$ cat config.mk
export PLATFORM = asap7
export DESIGN_NAME = mdu_sequencer_flat
export DESIGN_NICKNAME = d
export VERILOG_FILES = /design/src/rtl/mdu_pkg.sv /design/src/rtl/mdu_if.sv /design/src/rtl/mdu_iter_core.sv /design/src/rtl/mdu_sequencer.sv /design/src/flat_wrapper.sv
export SDC_FILE = /design/constraint.sdc
export NUM_CORES = 1
export LEC_CHECK = 0
export ABC_AREA = 1
export BUFFER_PORTS_ARGS = -buffer_cell BUFx2_ASAP7_75t_R
export CORE_MARGIN = 1.5
export CORE_UTILIZATION = 55
export CORNER = BC
export CTS_CLUSTER_SIZE = 12
export DETAILED_ROUTE_END_ITERATION = 8
export GPL_TIMING_DRIVEN = 0
export PLACE_DENSITY = 0.78
export REMOVE_ABC_BUFFERS = 1
export SYNTH_ARGS = -nofsm -noshare
export SYNTH_HDL_FRONTEND = slang
export SYNTH_HIERARCHICAL = 1
export SYNTH_MINIMUM_KEEP_SIZE = 0
export SYNTH_SLANG_ARGS = --single-unit
export TNS_END_PERCENT = 20
$ cat constraint.sdc
# times in ps, capacitances in fF
create_clock -name clk -period 340 [get_ports clk]
set_input_delay 51 -clock clk [delete_from_list [all_inputs] [get_ports clk]]
set_output_delay 51 -clock clk [all_outputs]
set_load 5 [all_outputs]
$ cat src/rtl/mdu_pkg.sv
// mdu_pkg: op encodings, FSM states and default width for the MDU.
// Shared by the sequencer, its iteration core and the EX-side bus.
package mdu_pkg;

  localparam int WIDTH_DEF = 32;

  typedef logic [2:0] md_op_t;

  localparam md_op_t MD_MULT  = 3'd0;
  localparam md_op_t MD_MULTU = 3'd1;
  localparam md_op_t MD_DIV   = 3'd2;
  localparam md_op_t MD_DIVU  = 3'd3;
  localparam md_op_t MD_MFHI  = 3'd4;
  localparam md_op_t MD_MFLO  = 3'd5;
  localparam md_op_t MD_MTHI  = 3'd6;
  localparam md_op_t MD_MTLO  = 3'd7;

  typedef enum logic [1:0] {
    IDLE,
    MUL,
    DIV,
    FIX
  } state_e;

  function automatic logic op_is_arith(input md_op_t op);
    return !op[2];
  endfunction

  function automatic logic op_is_div(input md_op_t op);
    return op == MD_DIV || op == MD_DIVU;
  endfunction

  function automatic logic op_is_signed(input md_op_t op);
    return op == MD_MULT || op == MD_DIV;
  endfunction

endpackage

$ cat src/rtl/mdu_if.sv
// mdu_if: EX-stage to MDU request/response bundle.
// master = EX side, slave = the MDU sequencer.
interface mdu_if
  import mdu_pkg::*;
#(
  parameter int WIDTH = WIDTH_DEF
);

  logic             md_valid;
  md_op_t           md_op;
  logic [WIDTH-1:0] op_a;
  logic [WIDTH-1:0] op_b;
  logic             stall;
  logic             busy;
  logic             done;
  logic [WIDTH-1:0] hi;
  logic [WIDTH-1:0] lo;
  logic [WIDTH-1:0] rd_data;

  modport master (
    output md_valid, md_op, op_a, op_b,
    input  stall, busy, done, hi, lo, rd_data
  );

  modport slave (
    input  md_valid, md_op, op_a, op_b,
    output stall, busy, done, hi, lo, rd_data
  );

endinterface

$ cat src/rtl/mdu_iter_core.sv
// mdu_iter_core: one shift-add (MUL) or restoring-subtract (DIV)
// step on the {acc, q} pair; purely combinational.
module mdu_iter_core #(
  parameter int WIDTH = 32
) (
  input  logic             div,
  input  logic [WIDTH-1:0] acc,
  input  logic [WIDTH-1:0] q,
  input  logic [WIDTH-1:0] d,
  output logic [WIDTH-1:0] acc_nx,
  output logic [WIDTH-1:0] q_nx
);

  logic [WIDTH:0]   sum;
  logic [WIDTH:0]   shl;
  logic [WIDTH+1:0] diff;
  logic             ge;

  always_comb begin
    sum  = {1'b0, acc} + (q[0] ? {1'b0, d} : '0);
    shl  = {acc, q[WIDTH-1]};
    diff = {1'b0, shl} - {2'b00, d};
    // diff fits in WIDTH bits exactly when shl >= d
    ge   = ~|diff[WIDTH+1:WIDTH];
    if (div) begin
      acc_nx = ge ? diff[WIDTH-1:0] : shl[WIDTH-1:0];
      q_nx   = {q[WIDTH-2:0], ge};
    end else begin
      acc_nx = sum[WIDTH:1];
      q_nx   = {sum[0], q[WIDTH-1:1]};
    end
  end

endmodule

$ cat src/rtl/mdu_sequencer.sv
// mdu_sequencer: iterative MULT/DIV controller and HI/LO owner.
// Define MDU_EARLY_TERM_EN to end MUL once the multiplier is exhausted.
module mdu_sequencer
  import mdu_pkg::*;
#(
  parameter int WIDTH = WIDTH_DEF
) (
  input  logic clk,
  input  logic reset,
  mdu_if.slave md
);

  localparam int CW = $clog2(WIDTH + 1);

  state_e state;
  state_e state_nx;

  logic [CW-1:0]      cnt;
  logic [WIDTH-1:0]   acc;
  logic [WIDTH-1:0]   q;
  logic [WIDTH-1:0]   d;
  logic [WIDTH-1:0]   hi;
  logic [WIDTH-1:0]   lo;
  logic [WIDTH-1:0]   acc_nx;
  logic [WIDTH-1:0]   q_nx;
  logic [WIDTH-1:0]   abs_a;
  logic [WIDTH-1:0]   abs_b;
  logic [WIDTH-1:0]   quo;
  logic [WIDTH-1:0]   rem;
  logic [WIDTH-1:0]   hi_fix;
  logic [WIDTH-1:0]   lo_fix;
  logic [WIDTH-1:0]   rd;
  logic [2*WIDTH-1:0] prod_raw;
  logic [2*WIDTH-1:0] prod;

  logic is_div;
  logic neg_res;
  logic neg_rem;
  logic dz;
  logic done;
  logic busy;
  logic accept;
  logic start;
  logic div_op;
  logic sgn;
  logic last;

  assign busy   = state != IDLE;
  assign accept = md.md_valid && !busy;
  assign start  = accept && op_is_arith(md.md_op);
  assign div_op = op_is_div(md.md_op);
  assign sgn    = op_is_signed(md.md_op);

  assign abs_a = (sgn && md.op_a[WIDTH-1]) ? -md.op_a : md.op_a;
  assign abs_b = (sgn && md.op_b[WIDTH-1]) ? -md.op_b : md.op_b;

  mdu_iter_core #(
    .WIDTH(WIDTH)
  ) u_core (
    .div   (state == DIV),
    .acc   (acc),
    .q     (q),
    .d     (d),
    .acc_nx(acc_nx),
    .q_nx  (q_nx)
  );

`ifdef MDU_EARLY_TERM_EN
  // unconsumed multiplier bits sit below the product bits shifted into q
  always_comb begin
    last = cnt == CW'(WIDTH - 1);
    if (state == MUL)
      last = ((q >> 1) & ({WIDTH{1'b1}} >> (cnt + 1'b1))) == '0;
  end

  assign prod_raw = {acc, q} >> (CW'(WIDTH) - cnt);
`else
  assign last     = cnt == CW'(WIDTH - 1);
  assign prod_raw = {acc, q};
`endif

  // a zero divisor leaves q all-ones and acc = |a|; only q skips negation
  assign prod   = neg_res ? -prod_raw : prod_raw;
  assign quo    = dz ? '1 : (neg_res ? -q : q);
  assign rem    = neg_rem ? -acc : acc;
  assign hi_fix = is_div ? rem : prod[2*WIDTH-1:WIDTH];
  assign lo_fix = is_div ? quo : prod[WIDTH-1:0];

  always_ff @(posedge clk or posedge reset) begin
    if (reset) state <= IDLE;
    else       state <= state_nx;
  end

  always_comb begin
    state_nx = state;
    unique case (state)
      IDLE: if (start) state_nx = div_op ? DIV : MUL;
      MUL:  if (last) state_nx = FIX;
      DIV:  if (last) state_nx = FIX;
      FIX:  state_nx = IDLE;
      default: state_nx = IDLE;
    endcase
  end

  always_ff @(posedge clk or posedge reset) begin
    if (reset) begin
      cnt     <= '0;
      acc     <= '0;
      q       <= '0;
      d       <= '0;
      hi      <= '0;
      lo      <= '0;
      is_div  <= 1'b0;
      neg_res <= 1'b0;
      neg_rem <= 1'b0;
      dz      <= 1'b0;
      done    <= 1'b0;
    end else begin
      done <= 1'b0;
      unique case (state)
        IDLE: begin
          if (accept) begin
            unique case (1'b1)
              start: begin
                cnt     <= '0;
                acc     <= '0;
                q       <= div_op ? abs_a : abs_b;
                d       <= div_op ? abs_b : abs_a;
                is_div  <= div_op;
                neg_res <= sgn && (md.op_a[WIDTH-1] ^ md.op_b[WIDTH-1]);
                neg_rem <= sgn && md.op_a[WIDTH-1];
                dz      <= div_op && md.op_b == '0;
              end
              md.md_op == MD_MTHI: hi <= md.op_a;
              md.md_op == MD_MTLO: lo <= md.op_a;
              default: ;
            endcase
          end
        end
        MUL, DIV: begin
          acc <= acc_nx;
          q   <= q_nx;
          cnt <= cnt + 1'b1;
        end
        FIX: begin
          hi   <= hi_fix;
          lo   <= lo_fix;
          done <= 1'b1;
        end
        default: ;
      endcase
    end
  end

  always_comb begin
    rd = '0;
    unique case (1'b1)
      md.md_op == MD_MFHI: rd = hi;
      md.md_op == MD_MFLO: rd = lo;
      default: ;
    endcase
  end

  assign md.stall   = md.md_valid && busy;
  assign md.busy    = busy;
  assign md.done    = done;
  assign md.hi      = hi;
  assign md.lo      = lo;
  assign md.rd_data = rd;

endmodule

$ cat src/flat_wrapper.sv
// flat-port wrapper written by rule: the top's interface ports become plain ports
module mdu_sequencer_flat import mdu_pkg::*;
#(
  parameter int WIDTH = WIDTH_DEF
)
  (clk, reset, md_md_valid, md_md_op, md_op_a, md_op_b, md_stall, md_busy, md_done, md_hi, md_lo, md_rd_data);
  mdu_if #(.WIDTH(WIDTH)) md_i ();
  input  logic clk;
  input  logic reset;
  input wire logic [$bits(md_i.md_valid)-1:0] md_md_valid;
  input wire logic [$bits(md_i.md_op)-1:0] md_md_op;
  input wire logic [$bits(md_i.op_a)-1:0] md_op_a;
  input wire logic [$bits(md_i.op_b)-1:0] md_op_b;
  output wire logic [$bits(md_i.stall)-1:0] md_stall;
  output wire logic [$bits(md_i.busy)-1:0] md_busy;
  output wire logic [$bits(md_i.done)-1:0] md_done;
  output wire logic [$bits(md_i.hi)-1:0] md_hi;
  output wire logic [$bits(md_i.lo)-1:0] md_lo;
  output wire logic [$bits(md_i.rd_data)-1:0] md_rd_data;
  assign md_i.md_valid = md_md_valid;
  assign md_i.md_op = md_md_op;
  assign md_i.op_a = md_op_a;
  assign md_i.op_b = md_op_b;
  assign md_stall = md_i.stall;
  assign md_busy = md_i.busy;
  assign md_done = md_i.done;
  assign md_hi = md_i.hi;
  assign md_lo = md_i.lo;
  assign md_rd_data = md_i.rd_data;
  mdu_sequencer #(.WIDTH(WIDTH)) u_core (.clk(clk), .reset(reset), .md(md_i));
endmodule
==> flow_summary_export.csv, run 1 <==
group,metric,value,unit
detailed_routing,drt.antenna.violating_nets,0,
timing,worst_slew_margin_rel,29.5,%
power,comb_power_share,39.5,%
critical_path,worst_setup_path_start_kind,"flip-flop",
timing,grt_setup_unrepaired,"true",
detailed_routing,post_drt_wl_per_cell,2.88,um
timing,peak_clock_frequency_supported_by_timing,2800,MHz
detailed_routing,vias,28100,
critical_path,setup.reg_to_reg.worst_slack,-17,ps
place,place.port_buffers,168,
timing,timing.final.crit_share,105,%
synth,ys_seq_elements,173,
critical_path,cp_slowest_stage_delay,64,ps
detailed_routing,routed_wl,9830,um
synth,synthCells,2898,
critical_path,r2r_start,"u_core/state[1]",
detailed_routing,m3RoutedLength,4560,um
detailed_routing,routed_via_density,8.25,
timing,hold_viol,0,
clock_network,tritoncts_num_sinks,173,
power,switchingPower,0.999,mW
critical_path,slowest_stage,"DFFASRHQNx1_ASAP7_75t_R",
clock_network,cts_tree,"done",
run,max-cap-violations,0,
timing,skew,5.62,ps
timing,post-route-worst-setup-slack,-16.8,ps
cells_and_area,final_antenna_diode_count,0,
critical_path,worst_setup_path_startpoint,"u_core/state[1]",
global_routing,globalRoutem2Util,33.8,%
power,cellPowerDensity,6900,nW/um^2
synth,synth.yosys.warnings,34,
critical_path,critical_path_peak_fanout,65,
critical_path,timing.critical_path.to_type,"flip-flop",
detailed_routing,drt-m2-wl,3080,um
critical_path,crit_required,390,ps
clock_network,clock_path_buffers,2,
power,netSwitchingFraction,39.6,%
critical_path,crit_chain,"INVx1 -> AND2x6 -> CKINVDCx8 -> BUFx16f -> AND2x2 -> AO21x1 -> AOI21x1 -> AOI22x1",
synth,syn-cell-area,331,um^2
detailed_routing,routed-wl-m4,1820,um
synth,async_flop_share,100,%
cells_and_area,nets,3292,
global_routing,first_pass_grt_wire_length,14200,um
global_routing,grt_most_used_layer,"M2",
synth,synth_top_area_share,19.8,%
cells_and_area,synthToLayoutAreaGrowth,10.3,%
floorplan,placementRows,90,
status,violations,"setup timing",
critical_path,crit-reg2reg-capture,"u_core/q[0]",
power,share_of_total_power_in_the_clock_network,36.5,%
floorplan,die_h,27.5,um
floorplan,core_area,596,um^2
power,ir_drop,5280,uV
clock_network,clk_transition_reported_paths,12,ps
cells_and_area,final_layout_size_suffix_gt1_share,26.4,%
power,power.sequential.fraction,24.0,%
timing,timing_worst_slew_pin_value,226,ps
global_routing,first_global_vias,24500,
detailed_routing,initialDrtViolationCount,690,
timing,final.min_clock_period,357,ps
critical_path,reg2reg_depth,8,
floorplan,die-area,758,um^2
floorplan,die_width,27.5,um
timing,finalSetupViolCount,39,
power,total_leakage_power,239,nW
detailed_routing,number_of_iterations_in_the_first_detailed_routing_pass,4,
detailed_routing,drc_errors,0,
place,dp_cells,3302,
clock_network,worstSkewPairLatency,63,ps
synth,synthesis.area_per_instance,0.114,um^2
clock_network,ctsRootBufferMaster,"BUFx8_ASAP7_75t_R",
place,place.gp.congestion,0.672,
critical_path,critical_path_class,"flip-flop to flip-flop",
synth,synth-main-ff-cell,"DFFASRHQNx1_ASAP7_75t_R",
global_routing,groute.layer.m3.usage,29.1,%
cells_and_area,layout.cells.non_filler,3412,
global_routing,globalRoute.totalOverflow,0,
critical_path,worst_ep_arrival_time,407,ps
global_routing,grt_usage,15.0,%
hold_path,hold_class,"primary input to async pin",
clock_network,cts_max_level,4,
synth,synth.yosys.seq_area_share,19.8,%
place,dp.final_hpwl,7660,um
timing,final_max_slew_viol_count,0,
critical_path,timing.critical_path.to,"u_core/q[0]",
floorplan,start_util,55.6,%
cells_and_area,finalCoreUtilization,61.3,%
power,cell_internal_pwr,1.52,mW
clock_network,cts_buffers,17,
synth,netlist-cell-type-count,45,
global_routing,grt_util_m4,6.87,%
status,outcome,"finished with violations",
synth,synth_top_cells_by_area,"DFFASRHQNx1_ASAP7_75t_R 20%, OAI21x1_ASAP7_75t_R 12%, NAND2x1_ASAP7_75t_R 10%",
floorplan,ios,169,
synth,post-synth-top-area-cell,"DFFASRHQNx1_ASAP7_75t_R",
global_routing,pin_count_of_the_biggest_net_entering_global_routing,71,
-- layer usage --
metal / share of wire, % / vias up
M5: 3.3 / 18
M2: 31 / 15100
M6: 0.15 / 8
M4: 18 / 276
M1: - / 9941
M3: 46 / 2789
M7: 0.27 / -
-- cell usage after synthesis, types with 16 or more instances --
master	instances
AND3x1_ASAP7_75t_R	55
AOI22x1_ASAP7_75t_R	29
NOR2x1_ASAP7_75t_R	304
INVx2_ASAP7_75t_R	19
AO21x1_ASAP7_75t_R	151
AO32x1_ASAP7_75t_R	79
XOR2x2_ASAP7_75t_R	148
INVx1_ASAP7_75t_R	431
DFFASRHQNx1_ASAP7_75t_R	173
NAND2x1_ASAP7_75t_R	395
NAND3x1_ASAP7_75t_R	32
NOR3x1_ASAP7_75t_R	17
XNOR2x2_ASAP7_75t_R	32
OA21x2_ASAP7_75t_R	37
OR4x1_ASAP7_75t_R	17
AOI21x1_ASAP7_75t_R	179
BUFx3_ASAP7_75t_R	19
NAND2x2_ASAP7_75t_R	33
OR2x2_ASAP7_75t_R	16
BUFx2_ASAP7_75t_R	87
NOR2x2_ASAP7_75t_R	25
OAI21x1_ASAP7_75t_R	345
OA22x2_ASAP7_75t_R	51
AND2x2_ASAP7_75t_R	139
-- what timing repair did --
item                                    4_1_cts  5_1_grt
endpoints found under the hold margin        10        0
setup buffers                                23       48
resized for setup                            31       39
gates cloned                                  4        3
hold buffers                                  1        0
endpoints found under the setup margin      143       55
pin swaps                                     7       21
-- registers in the layout, summed over array words and instances, names as in the netlist --
signal / cells
u_core/md.lo: 32
u_core/md.done: 1
u_core/md.hi: 32
u_core/q: 32
u_core/neg_rem: 1
u_core/state: 2
u_core/neg_res: 1
u_core/dz: 1
u_core/acc: 32
u_core/d: 32
u_core/is_div: 1
u_core/cnt: 6
-- worst min-delay path by stage --
stage                            end  slack (ps)  cells after the start
floorplan            u_core/md.lo[3]          37                      1
global placement     u_core/md.lo[4]          38                      1
detailed placement   u_core/md.lo[4]          38                      1
CTS                  u_core/md.lo[4]           9                      3
global route         u_core/md.hi[6]           9                      3
finish              u_core/md.lo[13]          13                      3
-- power by group through the flow --
stage	clock network [mW]	logic, mW	registers (mW)
floorplan	0	0.761	0.619
global placement	0	0.921	0.628
detailed placement	0	0.934	0.620
CTS	0.916	0.966	0.606
global route	0.940	1.02	0.607
finish	0.920	0.996	0.606
-- worst max-delay path: cells and delay by family (launching register included) --
family | cells | cell delay [ps]
buffers and inverters | 3 | 88
AND/OR/NAND/NOR | 2 | 62
AO/OA/AOI/OAI | 3 | 40
flip-flops | 1 | 64
-- cell type report --
cell class | instances | area [um^2]
fillers | 3029 | 230
clock buffers | 22 | 6.36
well taps | 180 | 5.25
tie cells | 173 | 7.57
multi-input cells | 2150 | 236
flip-flops and latches | 173 | 65.6
repair buffers | 251 | 22.7
repair inverters | 2 | 0.117
inverters | 452 | 21.1
clock inverters | 9 | 1.06
-- per-stage QoR --
stage | hold slack [ps] | area, um^2 | setup TNS, ps | power, mW | setup slack, ps
2_1_floorplan | 36.9 | 328 | -15715 | 1.38 | -133
3_3_place_gp | 38.2 | 345 | -51808 | 1.55 | -251
3_5_place_dp | 38.4 | 348 | -12369 | 1.55 | -150
4_1_cts | 9.36 | 359 | -71.9 | 2.49 | -16.6
5_1_grt | 8.74 | 365 | -14.5 | 2.57 | -2.89
6_report | 12.9 | 365 | -182 | 2.52 | -16.8
-- layout by cell type, fill, tap and decap left out, types with 9 or more instances in the layout --
master,Yosys,layout
BUFx3_ASAP7_75t_R,19,56
BUFx2_ASAP7_75t_R,87,169
NAND3x1_ASAP7_75t_R,32,32
INVx2_ASAP7_75t_R,19,50
OA21x2_ASAP7_75t_R,37,37
AND2x2_ASAP7_75t_R,139,137
OAI21x1_ASAP7_75t_R,345,345
DFFASRHQNx1_ASAP7_75t_R,173,173
AO221x1_ASAP7_75t_R,10,10
XOR2x2_ASAP7_75t_R,148,150
NOR2x2_ASAP7_75t_R,25,31
AOI21x1_ASAP7_75t_R,179,179
AO21x1_ASAP7_75t_R,151,151
AND4x1_ASAP7_75t_R,10,10
NAND2x1_ASAP7_75t_R,395,389
OAI22x1_ASAP7_75t_R,11,11
AO32x1_ASAP7_75t_R,79,79
BUFx16f_ASAP7_75t_R,0,23
NOR2x1_ASAP7_75t_R,304,299
AOI22x1_ASAP7_75t_R,29,29
OR4x1_ASAP7_75t_R,17,17
OA22x2_ASAP7_75t_R,51,51
XNOR2x2_ASAP7_75t_R,32,32
OR2x2_ASAP7_75t_R,16,16
BUFx6f_ASAP7_75t_R,6,15
INVx1_ASAP7_75t_R,431,393
TIEHIx1_ASAP7_75t_R,1,173
NAND2x2_ASAP7_75t_R,33,39
NOR3x1_ASAP7_75t_R,17,17
INVx3_ASAP7_75t_R,1,9
AND3x1_ASAP7_75t_R,55,54
-- logic make-up after synthesis --
family	count (synthesis)	share of synthesized area, %
buf+inv	577	9.39
flops	173	19.8
other cells	1	0.0132
fa+ha+maj	7	0.321
xor+xnor	184	8.93
compound gates	900	31.2
simple gates	1056	30.4
Note: power is estimated with default switching activity, not from simulation.
==> run 2, diff against run 1 <==
- CORE_ASPECT_RATIO: not set -> 1.5
==> run 2 against run 1 <==
Against the previous run:
- the run still ends with setup timing unresolved
- combinational power is 2% lower
- global-route usage is 0.21 points lower
- clock power fell by 2%
- largest cell class unchanged
- highest routed layer unchanged
==> flow_summary_export.csv, run 2 (synthesis gave the netlist of run 1 again) <==
group,metric,value,unit
cells_and_area,fillerInstances,3116,
place,place.gp.congestion,0.680,
detailed_routing,routed_wl,9640,um
critical_path,crit_chain,"BUFx2 -> NOR2x2 -> AND3x2 -> INVx1 -> OAI21x1",
critical_path,timing.critical_path.to_type,"flip-flop",
status,violations,"setup timing",
timing,setup-tns-final,-43.4,ps
cells_and_area,synthToLayoutAreaGrowth,9.78,%
run,max-cap-violations,0,
critical_path,cp_slowest_stage_delay,82,ps
global_routing,pin_count_of_the_biggest_net_entering_global_routing,66,
place,dp.final_hpwl,7700,um
detailed_routing,vias,27400,
floorplan,die_h,33.1,um
timing,skew,10.1,ps
critical_path,worst_setup_path_start_kind,"primary input",
timing,grt_setup_unrepaired,"true",
floorplan,ios,169,
global_routing,grt_usage,14.7,%
global_routing,first_global_vias,25000,
floorplan,placementRows,110,
clock_network,ctsRootBufferMaster,"BUFx8_ASAP7_75t_R",
clock_network,cts_buffers,17,
status,outcome,"finished with violations",
cells_and_area,nets,3271,
critical_path,slowest_stage,"AND3x2_ASAP7_75t_R",
clock_network,worstSkewPairLatency,65,ps
cells_and_area,layout.cells.most_common_list,"396 x INVx1_ASAP7_75t_R, 389 x NAND2x1_ASAP7_75t_R, 345 x OAI21x1_ASAP7_75t_R",
timing,hold_viol,0,
power,power,2.49,mW
detailed_routing,initialDrtViolationCount,588,
clock_network,tritoncts_num_sinks,173,
clock_network,cts_max_level,4,
hold_path,hold_class,"primary input to async pin",
timing,finalSetupViolCount,10,
detailed_routing,routed_via_density,7.97,
power,total_leakage_power,236,nW
timing,final_max_slew_viol_count,0,
floorplan,die-area,761,um^2
clock_network,clk_transition_reported_paths,12,ps
timing,timing.final.crit_share,103,%
floorplan,die_width,23.0,um
detailed_routing,drc_errors,0,
global_routing,first_pass_grt_wire_length,14000,um
critical_path,setup.reg_to_reg.worst_slack,-3,ps
timing,timing_worst_slew_pin_value,250,ps
clock_network,cts_tree,"done",
critical_path,worst_ep_arrival_time,390,ps
timing,post-route-worst-setup-slack,-9.21,ps
timing,peak_clock_frequency_supported_by_timing,2860,MHz
cells_and_area,final_layout_size_suffix_gt1_share,25.8,%
detailed_routing,post_drt_wl_per_cell,2.81,um
timing,final.min_clock_period,349,ps
critical_path,critical_path_peak_fanout,37,
place,place.port_buffers,168,
global_routing,globalRoute.totalOverflow,0,
floorplan,start_util,55.8,%
cells_and_area,layout_commonest_cell,"INVx1_ASAP7_75t_R",
critical_path,crit_required,380,ps
cells_and_area,final_antenna_diode_count,0,
floorplan,core_area,593,um^2
power,ir_drop,4470,uV
detailed_routing,drt.antenna.violating_nets,0,
critical_path,critical_path_class,"primary input to flip-flop",
power,cellPowerDensity,6840,nW/um^2
timing,worst_slew_margin_rel,22.0,%
clock_network,clock_path_buffers,2,
detailed_routing,number_of_iterations_in_the_first_detailed_routing_pass,4,
## run 2: layout make-up
cell class              count  area, um^2  share of cell area [%]
multi-input cells        2153         236                    64.9
well taps                 220        6.42                    1.76
inverters                 452        21.0                    5.77
repair inverters            4       0.262                  0.0722
flip-flops and latches    173        65.6                    18.0
clock inverters             7       0.612                   0.168
clock buffers              25        6.52                    1.79
repair buffers            225        19.5                    5.37
tie cells                 173        7.57                    2.08
## run 2: path summary, 6_finish.rpt
check                           startpoint                to  depth (start not counted)
min in group clk               md_op_b[22]      u_core/q[22]                          4
hold reg to reg            u_core/md.lo[8]   u_core/md.lo[8]                          1
setup / recovery               md_md_op[2]      u_core/d[15]                          5
max in group asynchronous            reset       u_core/q[9]                          5
setup reg to reg           u_core/state[0]       u_core/q[0]                          8
hold / removal                       reset  u_core/md.lo[20]                          3
## run 2: per-stage QoR
stage	util, %	instance area [um^2]	hold slack [ps]	std cells	worst slack [ps]
2_1_floorplan	-	328	36.9	2945	-133
6_report	61.3	364	10.2	3432	-9.21
4_1_cts	60.6	360	5.40	3402	-28.5
5_1_grt	61.3	364	8.80	3432	-7.96
3_5_place_dp	58.8	349	38.4	3340	-202
3_3_place_gp	58.4	346	37.9	3333	-291
## run 2: critical path, delay by kind of cell
kind                   cells  cell delay (ps)
buffers and inverters      2               86
and+or+nand+nor            2              148
AOI/OAI and AO/OA          1               19
## run 2: timing repair
item,4_1_cts,5_1_grt
resized for setup,43,32
endpoints found under the hold margin,17,0
gates cloned,7,5
setup endpoints to repair,155,62
setup buffers,22,25
hold buffers,1,0
pin swaps,13,13
## run 2: metal layers
layer	GRT usage, %	wire length, um	vias to the layer above
M3	34.1	5210	2128
M4	1.99	900	386
M7	0.470	35	-
M5	7.70	786	11
M1	-	-	9902
M6	0.00812	0	9
M2	27.1	2700	14900
## run 2: power breakdown
| part | leakage [nW] | total, mW | internal, mW | switching (mW) |
|---|---|---|---|---|
| combinational | 210 | 0.976 | 0.379 | 0.597 |
| clock | 6.87 | 0.904 | 0.556 | 0.349 |
| sequential | 19.5 | 0.606 | 0.578 | 0.0276 |
| total | 236 | 2.49 | 1.51 | 0.973 |
